--- config.mk ---
export PLATFORM = asap7
export DESIGN_NAME = alu_seq_param_flat
export DESIGN_NICKNAME = d
export VERILOG_FILES = /design/src/rtl/alu_seq_param_if.sv /design/src/rtl/alu_seq_param.sv /design/src/flat_wrapper.sv
export SDC_FILE = /design/constraint.sdc
export NUM_CORES = 1
export LEC_CHECK = 0
export BUFFER_PORTS_ARGS = -buffer_cell BUFx2_ASAP7_75t_R
export CORE_MARGIN = 2.5
export CORE_UTILIZATION = 51
export CORNER = TC
export CTS_BUF_LIST = BUFx4_ASAP7_75t_R
export CTS_CLUSTER_SIZE = 10
export DETAILED_ROUTE_END_ITERATION = 6
export GPL_ROUTABILITY_DRIVEN = 0
export PLACE_DENSITY = 0.7
export RECOVER_POWER = 50
export SLEW_MARGIN = 10
export SYNTH_ARGS = -nofsm -noshare
export SYNTH_HDL_FRONTEND = slang
export SYNTH_SLANG_ARGS = --single-unit
--- constraint.sdc ---
# times in ps, capacitances in fF
create_clock -name CLK -period 1070 [get_ports CLK]
set_input_delay 107 -clock CLK [delete_from_list [all_inputs] [get_ports CLK]]
set_output_delay 107 -clock CLK [all_outputs]
set_load 2 [all_outputs]
--- src/rtl/alu_seq_param_if.sv ---
// rtl/alu_seq_param_if.sv - request/result bundle between sequencer, alu_seq_param and write-back
interface alu_seq_param_if #(
    parameter int WIDTH = 16,
    parameter int FUN_W = 4
);
    logic             IN_VALID;
    logic             IN_READY;
    logic [WIDTH-1:0] A;
    logic [WIDTH-1:0] B;
    logic [FUN_W-1:0] ALU_FUN;
    logic             OUT_VALID;
    logic [WIDTH-1:0] ALU_OUT;
    logic             Carry_Flag;
    logic             Arith_Flag;
    logic             Logic_Flag;
    logic             CMP_Flag;
    logic             Shift_Flag;
    logic             Div_Zero;

    modport master (
        output IN_VALID, A, B, ALU_FUN,
        input  IN_READY, OUT_VALID, ALU_OUT,
        input  Carry_Flag, Arith_Flag, Logic_Flag, CMP_Flag, Shift_Flag, Div_Zero
    );

    modport slave (
        input  IN_VALID, A, B, ALU_FUN,
        output IN_READY, OUT_VALID, ALU_OUT,
        output Carry_Flag, Arith_Flag, Logic_Flag, CMP_Flag, Shift_Flag, Div_Zero
    );
endinterface

--- src/rtl/alu_seq_param.sv ---
// rtl/alu_seq_param.sv - handshaked ALU, 1-cycle ops plus restoring divider when ALU_DIV_EN is defined
module alu_seq_param #(
    parameter int WIDTH = 16,
    parameter int FUN_W = 4
) (
    input  logic           CLK,
    input  logic           RST,
    alu_seq_param_if.slave bus
);
    localparam int CNT_W = $clog2(WIDTH + 1);

    localparam logic [FUN_W-1:0] OP_ADD  = FUN_W'(0);
    localparam logic [FUN_W-1:0] OP_SUB  = FUN_W'(1);
    localparam logic [FUN_W-1:0] OP_MUL  = FUN_W'(2);
    localparam logic [FUN_W-1:0] OP_DIV  = FUN_W'(3);
    localparam logic [FUN_W-1:0] OP_AND  = FUN_W'(4);
    localparam logic [FUN_W-1:0] OP_OR   = FUN_W'(5);
    localparam logic [FUN_W-1:0] OP_NAND = FUN_W'(6);
    localparam logic [FUN_W-1:0] OP_NOR  = FUN_W'(7);
    localparam logic [FUN_W-1:0] OP_XOR  = FUN_W'(8);
    localparam logic [FUN_W-1:0] OP_XNOR = FUN_W'(9);
    localparam logic [FUN_W-1:0] OP_EQ   = FUN_W'(10);
    localparam logic [FUN_W-1:0] OP_GT   = FUN_W'(11);
    localparam logic [FUN_W-1:0] OP_LT   = FUN_W'(12);
    localparam logic [FUN_W-1:0] OP_SHR  = FUN_W'(13);
    localparam logic [FUN_W-1:0] OP_SHL  = FUN_W'(14);

    // Class flag vector order: {arith, logic, cmp, shift}
    localparam logic [3:0] CLS_ARITH = 4'b1000;
    localparam logic [3:0] CLS_LOGIC = 4'b0100;
    localparam logic [3:0] CLS_CMP   = 4'b0010;
    localparam logic [3:0] CLS_SHIFT = 4'b0001;

`ifdef ALU_DIV_EN
    typedef enum logic [1:0] {S_INIT, S_IDLE, S_DIV} state_t;
`else
    typedef enum logic [1:0] {S_INIT, S_IDLE} state_t;
`endif

    state_t             state_q, state_d;
    logic               in_ready;
    logic               accept;
    logic               div_start;
    logic [WIDTH-1:0]   a_q, b_q;
    logic [FUN_W-1:0]   fun_q;
    logic               pend_q;

    logic [WIDTH:0]     sum, diff;
    logic [2*WIDTH-1:0] prod;
    logic [WIDTH-1:0]   res_d;
    logic               carry_d, dz_d;
    logic [3:0]         cls_d;

    logic               out_valid_q;
    logic [WIDTH-1:0]   out_q;
    logic               carry_q, dz_q;
    logic [3:0]         cls_q;

`ifdef ALU_DIV_EN
    logic [WIDTH-1:0]   quo_q, rem_q;
    logic [CNT_W-1:0]   cnt_q;
    logic [WIDTH:0]     trial;
`endif

    // S_INIT keeps IN_READY low until the first edge after reset release
    always_ff @(posedge CLK or negedge RST) begin
        if (!RST) state_q <= S_INIT;
        else      state_q <= state_d;
    end

    always_comb begin
        state_d  = state_q;
        in_ready = 1'b0;
        case (state_q)
            S_INIT: state_d = S_IDLE;
            S_IDLE: begin
                in_ready = 1'b1;
`ifdef ALU_DIV_EN
                if (div_start) state_d = S_DIV;
`endif
            end
`ifdef ALU_DIV_EN
            S_DIV: if (cnt_q == CNT_W'(WIDTH)) state_d = S_IDLE;
`endif
            default: state_d = S_INIT;
        endcase
    end

    assign accept = bus.IN_VALID & (state_q == S_IDLE);

`ifdef ALU_DIV_EN
    assign div_start = accept && (bus.ALU_FUN == OP_DIV) && (bus.B != '0);
`else
    assign div_start = 1'b0;
`endif

    always_comb begin
        sum     = {1'b0, a_q} + {1'b0, b_q};
        diff    = {1'b0, a_q} - {1'b0, b_q};
        prod    = {{WIDTH{1'b0}}, a_q} * {{WIDTH{1'b0}}, b_q};
        res_d   = '0;
        carry_d = 1'b0;
        cls_d   = 4'b0000;
        dz_d    = 1'b0;
        case (fun_q)
            OP_ADD:  begin res_d = sum[WIDTH-1:0];   carry_d = sum[WIDTH];              cls_d = CLS_ARITH; end
            OP_SUB:  begin res_d = diff[WIDTH-1:0];  carry_d = diff[WIDTH];             cls_d = CLS_ARITH; end
            OP_MUL:  begin res_d = prod[WIDTH-1:0];  carry_d = |prod[2*WIDTH-1:WIDTH];  cls_d = CLS_ARITH; end
            OP_DIV:  begin
                cls_d = CLS_ARITH;
`ifdef ALU_DIV_EN
                // Only zero divisors reach the single-cycle path
                res_d = '1;
                dz_d  = 1'b1;
`endif
            end
            OP_AND:  begin res_d = a_q & b_q;    cls_d = CLS_LOGIC; end
            OP_OR:   begin res_d = a_q | b_q;    cls_d = CLS_LOGIC; end
            OP_NAND: begin res_d = ~(a_q & b_q); cls_d = CLS_LOGIC; end
            OP_NOR:  begin res_d = ~(a_q | b_q); cls_d = CLS_LOGIC; end
            OP_XOR:  begin res_d = a_q ^ b_q;    cls_d = CLS_LOGIC; end
            OP_XNOR: begin res_d = ~(a_q ^ b_q); cls_d = CLS_LOGIC; end
            OP_EQ:   begin res_d = (a_q == b_q) ? WIDTH'(1) : '0; cls_d = CLS_CMP; end
            OP_GT:   begin res_d = (a_q > b_q)  ? WIDTH'(2) : '0; cls_d = CLS_CMP; end
            OP_LT:   begin res_d = (a_q < b_q)  ? WIDTH'(3) : '0; cls_d = CLS_CMP; end
            OP_SHR:  begin res_d = a_q >> 1; carry_d = a_q[0];       cls_d = CLS_SHIFT; end
            OP_SHL:  begin res_d = a_q << 1; carry_d = a_q[WIDTH-1]; cls_d = CLS_SHIFT; end
            default: ;
        endcase
    end

    always_ff @(posedge CLK or negedge RST) begin
        if (!RST) begin
            a_q         <= '0;
            b_q         <= '0;
            fun_q       <= '0;
            pend_q      <= 1'b0;
            out_valid_q <= 1'b0;
            out_q       <= '0;
            carry_q     <= 1'b0;
            cls_q       <= 4'b0000;
            dz_q        <= 1'b0;
        end else begin
            out_valid_q <= 1'b0;
            pend_q      <= accept & ~div_start;
            if (accept) begin
                a_q   <= bus.A;
                b_q   <= bus.B;
                fun_q <= bus.ALU_FUN;
            end
            if (pend_q) begin
                out_valid_q <= 1'b1;
                out_q       <= res_d;
                carry_q     <= carry_d;
                cls_q       <= cls_d;
                dz_q        <= dz_d;
            end
`ifdef ALU_DIV_EN
            if (state_q == S_DIV && cnt_q == CNT_W'(WIDTH)) begin
                out_valid_q <= 1'b1;
                out_q       <= quo_q;
                carry_q     <= 1'b0;
                cls_q       <= CLS_ARITH;
                dz_q        <= 1'b0;
            end
`endif
        end
    end

`ifdef ALU_DIV_EN
    // Restoring step: shift next dividend bit into the remainder, subtract divisor if it fits
    assign trial = {rem_q, quo_q[WIDTH-1]} - {1'b0, b_q};

    always_ff @(posedge CLK or negedge RST) begin
        if (!RST) begin
            quo_q <= '0;
            rem_q <= '0;
            cnt_q <= '0;
        end else if (div_start) begin
            quo_q <= bus.A;
            rem_q <= '0;
            cnt_q <= '0;
        end else if (state_q == S_DIV && cnt_q != CNT_W'(WIDTH)) begin
            cnt_q <= cnt_q + CNT_W'(1);
            if (!trial[WIDTH]) begin
                rem_q <= trial[WIDTH-1:0];
                quo_q <= {quo_q[WIDTH-2:0], 1'b1};
            end else begin
                rem_q <= {rem_q[WIDTH-2:0], quo_q[WIDTH-1]};
                quo_q <= {quo_q[WIDTH-2:0], 1'b0};
            end
        end
    end
`endif

    assign bus.IN_READY   = in_ready;
    assign bus.OUT_VALID  = out_valid_q;
    assign bus.ALU_OUT    = out_q;
    assign bus.Carry_Flag = carry_q;
    assign bus.Arith_Flag = cls_q[3];
    assign bus.Logic_Flag = cls_q[2];
    assign bus.CMP_Flag   = cls_q[1];
    assign bus.Shift_Flag = cls_q[0];
    assign bus.Div_Zero   = dz_q;
endmodule

--- src/flat_wrapper.sv ---
// flat-port wrapper written by rule: the top's interface ports become plain ports
module alu_seq_param_flat 
#(
    parameter int WIDTH = 16,
    parameter int FUN_W = 4
)
  (CLK, RST, bus_IN_VALID, bus_A, bus_B, bus_ALU_FUN, bus_IN_READY, bus_OUT_VALID, bus_ALU_OUT, bus_Carry_Flag, bus_Arith_Flag, bus_Logic_Flag, bus_CMP_Flag, bus_Shift_Flag, bus_Div_Zero);
  alu_seq_param_if #(.WIDTH(WIDTH), .FUN_W(FUN_W)) bus_i ();
  input  logic CLK;
  input  logic RST;
  input wire logic [$bits(bus_i.IN_VALID)-1:0] bus_IN_VALID;
  input wire logic [$bits(bus_i.A)-1:0] bus_A;
  input wire logic [$bits(bus_i.B)-1:0] bus_B;
  input wire logic [$bits(bus_i.ALU_FUN)-1:0] bus_ALU_FUN;
  output wire logic [$bits(bus_i.IN_READY)-1:0] bus_IN_READY;
  output wire logic [$bits(bus_i.OUT_VALID)-1:0] bus_OUT_VALID;
  output wire logic [$bits(bus_i.ALU_OUT)-1:0] bus_ALU_OUT;
  output wire logic [$bits(bus_i.Carry_Flag)-1:0] bus_Carry_Flag;
  output wire logic [$bits(bus_i.Arith_Flag)-1:0] bus_Arith_Flag;
  output wire logic [$bits(bus_i.Logic_Flag)-1:0] bus_Logic_Flag;
  output wire logic [$bits(bus_i.CMP_Flag)-1:0] bus_CMP_Flag;
  output wire logic [$bits(bus_i.Shift_Flag)-1:0] bus_Shift_Flag;
  output wire logic [$bits(bus_i.Div_Zero)-1:0] bus_Div_Zero;
  assign bus_i.IN_VALID = bus_IN_VALID;
  assign bus_i.A = bus_A;
  assign bus_i.B = bus_B;
  assign bus_i.ALU_FUN = bus_ALU_FUN;
  assign bus_IN_READY = bus_i.IN_READY;
  assign bus_OUT_VALID = bus_i.OUT_VALID;
  assign bus_ALU_OUT = bus_i.ALU_OUT;
  assign bus_Carry_Flag = bus_i.Carry_Flag;
  assign bus_Arith_Flag = bus_i.Arith_Flag;
  assign bus_Logic_Flag = bus_i.Logic_Flag;
  assign bus_CMP_Flag = bus_i.CMP_Flag;
  assign bus_Shift_Flag = bus_i.Shift_Flag;
  assign bus_Div_Zero = bus_i.Div_Zero;
  alu_seq_param #(.WIDTH(WIDTH), .FUN_W(FUN_W)) u_core (.CLK(CLK), .RST(RST), .bus(bus_i));
endmodule
# == Word-level counts from Yosys, hierarchy flattened ==
# Cells that the tools add are included.
# word_totals
output_inout_bits,24
register_bits,61
# op_classes
n_eq_ne,16
reduce_logical,7
n_bitwise,7
add_sub_neg,2
n_mul,1
order_cmp,2
n_mux,9
# op_table
op,count
one-hot mux 16 bit (14 select lines),1
NOT 16 bit,3
multiplier 16 x 16 -> 32 bit,1
equality test 4 bit (second input constant),7
adder 16 x 16 -> 17 bit,1
subtractor 16 x 16 -> 17 bit,1
AND 16 bit,1
equality test 16 bit,1
equality test 4 x 3 -> 1 bit (second input constant),4
> comparator 16 bit,1
less-than comparator 16 bit,1
bitwise OR 16 bit,1
one-hot mux 4 bit (4 select lines),1
OR reduction 16 bit,1
XOR 16 bit,1
equality test 4 x 2 -> 1 bit (second input constant),2
OR reduction 6 bit,1
one-hot mux 1 bit (5 select lines),1
equality test 4 x 1 -> 1 bit (second input constant),1
logical NOT 4 bit,1
two-way mux 2 bit,2
one-hot mux 2 bit (2 select lines),1
OR reduction 4 bit,1
two-way mux 1 bit,3
other kinds (5),5

# == Logic depth before layout (Yosys ltp) ==
# depth
depth_word,3
ltp_mapped,26

# == Worst setup path after synthesis ==
# No wires, ideal clock.
# synth_path
path_kind,register -> register
startpoint,reg u_core.a_q[2]
endpoint,"reg u_core.carry_q, in the netlist u_core.bus.Carry_Flag"
t_required_ps,1061.5
arrival_ps,1019.2
synth_period_minus_slack_ps,1027.7
slack_ps,42.3
path_stages_with_launch,27
cell_sequence,DFFASRHQNx1 > BUFx2 > BUFx2 > BUFx2 > OR2x2 > FAx1 > AND3x1 > OA21x2 > AO21x1 > AO32x1 > XOR2x2 > XOR2x2 > FAx1 > FAx1 > FAx1 > INVx1 > FAx1 > MAJx2 > MAJx2 > OA22x2 > OA22x2 > OA21x2 > OA211x2 > OA21x2 > OR5x1 > OR5x1 > OA211x2
# synth_between
elab_chain_cells,3
word_cells_on_any_way,5
classes_between,2 x add/sub; 1 x mul; 1 x mux; 1 x reduce/logical
# synth_lines
element,line,rtl
"start, declared",alu_seq_param.sv:44,"logic [WIDTH-1:0] a_q, b_q;"
"start signal, assigned",alu_seq_param.sv:147,a_q <= bus.A;
multiplier 16 x 16 -> 32 bit,alu_seq_param.sv:100,"prod = {{WIDTH{1'b0}}, a_q} * {{WIDTH{1'b0}}, b_q};"
OR reduction 16 bit,alu_seq_param.sv:108,OP_MUL: begin res_d = prod[WIDTH-1:0]; carry_d = |prod[2*WIDTH-1:WIDTH]; cls_d = CLS_ARITH; end
one-hot mux 1 bit (5 select lines) *,alu_seq_param.sv:105,case (fun_q)
"end signal, assigned",alu_seq_param.sv:154,carry_q <= carry_d;
"end, declared",alu_seq_param.sv:56,"logic carry_q, dz_q;"
# Every way passes the cells marked *; elsewhere a longest branch is shown, timed or not.
# A chain may end at the register's enable or synchronous reset.

# == Worst setup path in the final report ==
# layout_path
startpoint,reg u_core.a_q[10]
endpoint,"reg u_core.carry_q, in the netlist u_core.bus.Carry_Flag"
# The elaborated chain is that of the path after synthesis.

==> results_dict.tcl <==
set metrics [dict create \
    status "finished clean" \
    post-dp-hpwl_um 4100 \
    coreArea_um2 395 \
    finalHoldViolCount 0 \
    routed_antenna_nets 0 \
    hold_bufs_inserted_after_cts 0 \
    critical_path.max_fanout 13 \
    drive_above_1_share_pct 31.7 \
    cts_tree "done" \
    worst-endpoint-arrival_ps 1077 \
    first_global_vias 14183 \
    synth_area_um2 206 \
    h-tree-depth 3 \
    dieArea_um2 629 \
    slew_violations 0 \
    critPathTopFamily "adder cells" \
    placed_cells_incl_taps 2023 \
    post_layout_nonfiller_instances 2038 \
    ys_seq_area_share_pct 11.1 \
    setup_total_negative_slack_ps 0 \
    crit_top_cell "FAx1_ASAP7_75t_R" \
    dpl_cell_area_um2 213 \
    ys_types 44 \
    vertical_extent_of_the_die_um 25.1 \
    number_of_port_buffers 61 \
    synth-async-reset-ratio_pct 100 \
    drt-initial-drc-count 401 \
    synth-compound-area-share_pct 16.9 \
    route.detailed.wl_per_inst_um 2.45 \
    initial_utilization_pct 52.1 \
    postSynthRegisterBits 60 \
    grt_max_degree 61 \
    synthSimpleGateAreaFrac_pct 24.5 \
    global_route_wire_length_before_repair_um 7740 \
    grt_setup_unrepaired "false" \
    setup.worst_path.class "reg -> reg" \
    report.final.setup_viol 0 \
    fin_crit_sh_pct 94.8 \
    post-cts-setup-buffers 0 \
    min_path_cells 1 \
    post_synth_fa_ha_maj_area_fraction_pct 22.8 \
    period_needed_ps 1015 \
    avgSynthCellArea_um2 0.113 \
    antennaDiodeCount 0 \
    fmax_mhz 986 \
    ios 63 \
    clockBufferDepth 2 \
    cts_inserted_buffers 9 \
    num_rows 73 \
    timing.clock.skew_ps 5.28 \
    gr-usage-all-layers_pct 9.56 \
    synthCells 1819 \
    setup.worst_path.start_class "register" \
    detail_route.wirelength_um 4980 \
    critical_path.cell_chain "NOR2x1, FAx1, INVx1, FAx1, INVx1, FAx1, INVx1, FAx1, INVx1, FAx1, INVx1, FAx1, XOR2x2, NAND2x1, OA21x2, OR2x2, OA211x2, XNOR2x1, OR3x1, OR5x1, OR5x1, OA211x2" \
    layout.cells.most_common "INVx1_ASAP7_75t_R" \
    synthFlopType "DFFASRHQNx1_ASAP7_75t_R" \
    max_slew_margin_pct 11.0 \
    ff2ff_path_depth 22 \
    worstSetupPathDepth 22 \
    cp.required_ps 1132 \
    remaining_drcs 0 \
    cts.sink_count 60 \
    cts_resized 0 \
    cts_root_buf "BUFx4_ASAP7_75t_R" \
    end_kind "register" \
    synthToLayoutAreaGrowth_pct 4.35 \
    timing.critical_path.buf_inv 5 \
    yosys_warnings 1 \
    timing_worst_slew_pin_value_ps 285 \
    synth_comb_area_leader "simple AND/OR/NAND/NOR gates" \
    vias 15541 \
    worst_skew_pair.late_latency_ps 65 \
    timing.hold.worst.class "reg -> reg" \
    timing.max_cap.violations 0 \
    critical_path.slowest_cell "DFFASRHQNx1_ASAP7_75t_R" \
    grt_overflow_total 0 \
    fin_area_um2 214 \
    route.detailed.vias_per_inst 7.63 \
    layout_common_cells "INVx1_ASAP7_75t_R, NOR2x1_ASAP7_75t_R, FAx1_ASAP7_75t_R, XNOR2x2_ASAP7_75t_R, AO21x1_ASAP7_75t_R" \
    width_of_the_die_um 25.1 \
    clk_transition_reported_paths_ps 23 \
    drt-pass1-iter-count 6 \
    synth-xor-area-share_pct 12.4 \
    cpPeakStageDelay_ps 127 \
    post_layout_net_count 2118 \
]
## cell type report
class | instances | area (um2)
Fill cell | 2170 | 180
Timing Repair Buffer | 120 | 9.80
Clock buffer | 9 | 0.919
Sequential cell | 60 | 22.7
Inverter | 366 | 16.0
Clock inverter | 6 | 0.423
Multi-Input combinational cell | 1269 | 158
Tie cell | 62 | 2.71
Tap cell | 146 | 4.26
## metrics by stage
stage          worst slack [ps]  hold WS, ps  util, %
2_1_floorplan              42.3         55.1        -
3_3_place_gp               61.4         56.9     54.0
3_5_place_dp               59.3         58.2     54.0
4_1_cts                    56.4         57.9     54.3
5_1_grt                    16.1         58.0     54.3
6_report                   55.4         57.9     54.3
## flip-flops by register name, summed over array words and instances, names as in the netlist
| name | flops |
|---|---|
| u_core.a_q | 16 |
| u_core.b_q | 16 |
| u_core.bus.ALU_OUT | 16 |
| u_core.bus.Carry_Flag | 1 |
| u_core.bus.OUT_VALID | 1 |
| u_core.cls_q | 4 |
| u_core.fun_q | 4 |
| u_core.pend_q | 1 |
| u_core.state_q | 1 |
## worst register-to-register path, stage by stage (launching register included)
cell and delay [ps]:
DFFASRHQNx1_ASAP7_75t_R 127, NOR2x1_ASAP7_75t_R 47, FAx1_ASAP7_75t_R 51, INVx1_ASAP7_75t_R 20
FAx1_ASAP7_75t_R 45, INVx1_ASAP7_75t_R 20, FAx1_ASAP7_75t_R 46, INVx1_ASAP7_75t_R 22
FAx1_ASAP7_75t_R 40, INVx1_ASAP7_75t_R 18, FAx1_ASAP7_75t_R 112, INVx1_ASAP7_75t_R 23
FAx1_ASAP7_75t_R 100, XOR2x2_ASAP7_75t_R 53, NAND2x1_ASAP7_75t_R 16, OA21x2_ASAP7_75t_R 30
OR2x2_ASAP7_75t_R 23, OA211x2_ASAP7_75t_R 40, XNOR2x1_ASAP7_75t_R 23, OR3x1_ASAP7_75t_R 26
OR5x1_ASAP7_75t_R 43, OR5x1_ASAP7_75t_R 51, OA211x2_ASAP7_75t_R 35
## metal layers
layer	up-vias	wire length [um]	part of all wire, %	global-route usage, %
M1	5387	-	-	-
M2	8814	1580	32	21.6
M3	1222	2570	51	20.5
M4	118	682	14	2.15
M5	0	154	3.1	1.81
M6	0	0	0	0
M7	-	0	0	0
## synthesized netlist by cell type (2+ instances only)
cell type                instances  area share (%)
INVx1_ASAP7_75t_R              364             7.7
NOR2x1_ASAP7_75t_R             242              10
FAx1_ASAP7_75t_R               191              19
BUFx2_ASAP7_75t_R              117             4.1
XNOR2x2_ASAP7_75t_R             99             7.7
AO21x1_ASAP7_75t_R              97             4.1
OR2x2_ASAP7_75t_R               83             3.5
AND3x1_ASAP7_75t_R              64             2.7
DFFASRHQNx1_ASAP7_75t_R         60              11
MAJx2_ASAP7_75t_R               60             3.8
XOR2x2_ASAP7_75t_R              58             4.5
AND2x2_ASAP7_75t_R              53             2.3
NAND2x1_ASAP7_75t_R             44             1.9
OA21x2_ASAP7_75t_R              44             2.2
OA211x2_ASAP7_75t_R             40             2.3
OR3x1_ASAP7_75t_R               29             1.2
AO221x1_ASAP7_75t_R             22             1.6
OR4x1_ASAP7_75t_R               19            0.94
OAI21x1_ASAP7_75t_R             17            0.96
AOI21x1_ASAP7_75t_R             14            0.79
AO32x1_ASAP7_75t_R              13            0.74
OAI22x1_ASAP7_75t_R             12            0.85
OA22x2_ASAP7_75t_R               8            0.57
AND4x1_ASAP7_75t_R               7            0.35
NOR3x1_ASAP7_75t_R               7            0.55
OA222x2_ASAP7_75t_R              7            0.60
OR5x1_ASAP7_75t_R                7            0.40
AOI211x1_ASAP7_75t_R             6            0.51
AO211x2_ASAP7_75t_R              4            0.45
AOI22x1_ASAP7_75t_R              4            0.28
AO22x1_ASAP7_75t_R               3            0.19
AOI221x1_ASAP7_75t_R             3            0.30
BUFx3_ASAP7_75t_R                3            0.13
AND5x1_ASAP7_75t_R               2            0.11
AO31x2_ASAP7_75t_R               2            0.23
BUFx6f_ASAP7_75t_R               2            0.14
INVx2_ASAP7_75t_R                2           0.057
NAND3x1_ASAP7_75t_R              2            0.16
OA31x2_ASAP7_75t_R               2            0.21
XNOR2x1_ASAP7_75t_R              2            0.17
## path summary, 6_finish.rpt
path / start / to / slack [ps]
setup / recovery: u_core.a_q[10]$_DFFE_PN0P_ / u_core.bus.Carry_Flag$_DFFE_PN0P_ / 55
hold / removal: u_core.bus.ALU_OUT[8]$_DFFE_PN0P_ / u_core.bus.ALU_OUT[8]$_DFFE_PN0P_ / 58
setup reg to reg: u_core.a_q[10]$_DFFE_PN0P_ / u_core.bus.Carry_Flag$_DFFE_PN0P_ / 55
hold reg to reg: u_core.bus.ALU_OUT[8]$_DFFE_PN0P_ / u_core.bus.ALU_OUT[8]$_DFFE_PN0P_ / 58
max in group asynchronous: RST / u_core.b_q[0]$_DFFE_PN0P_ / 901
min in group asynchronous: RST / u_core.a_q[13]$_DFFE_PN0P_ / 105
## cells by family after synthesis
kind of cell / after synthesis
AO/OA/AOI/OAI: 299
XOR/XNOR: 159
adder cells (fa/ha/maj): 251
buffers and inverters: 488
flip-flops: 60
other: 2
AND/OR/NAND/NOR: 560
Power is not shown: default switching activity piles up to over one toggle a cycle in this logic, so the estimate is an artifact.
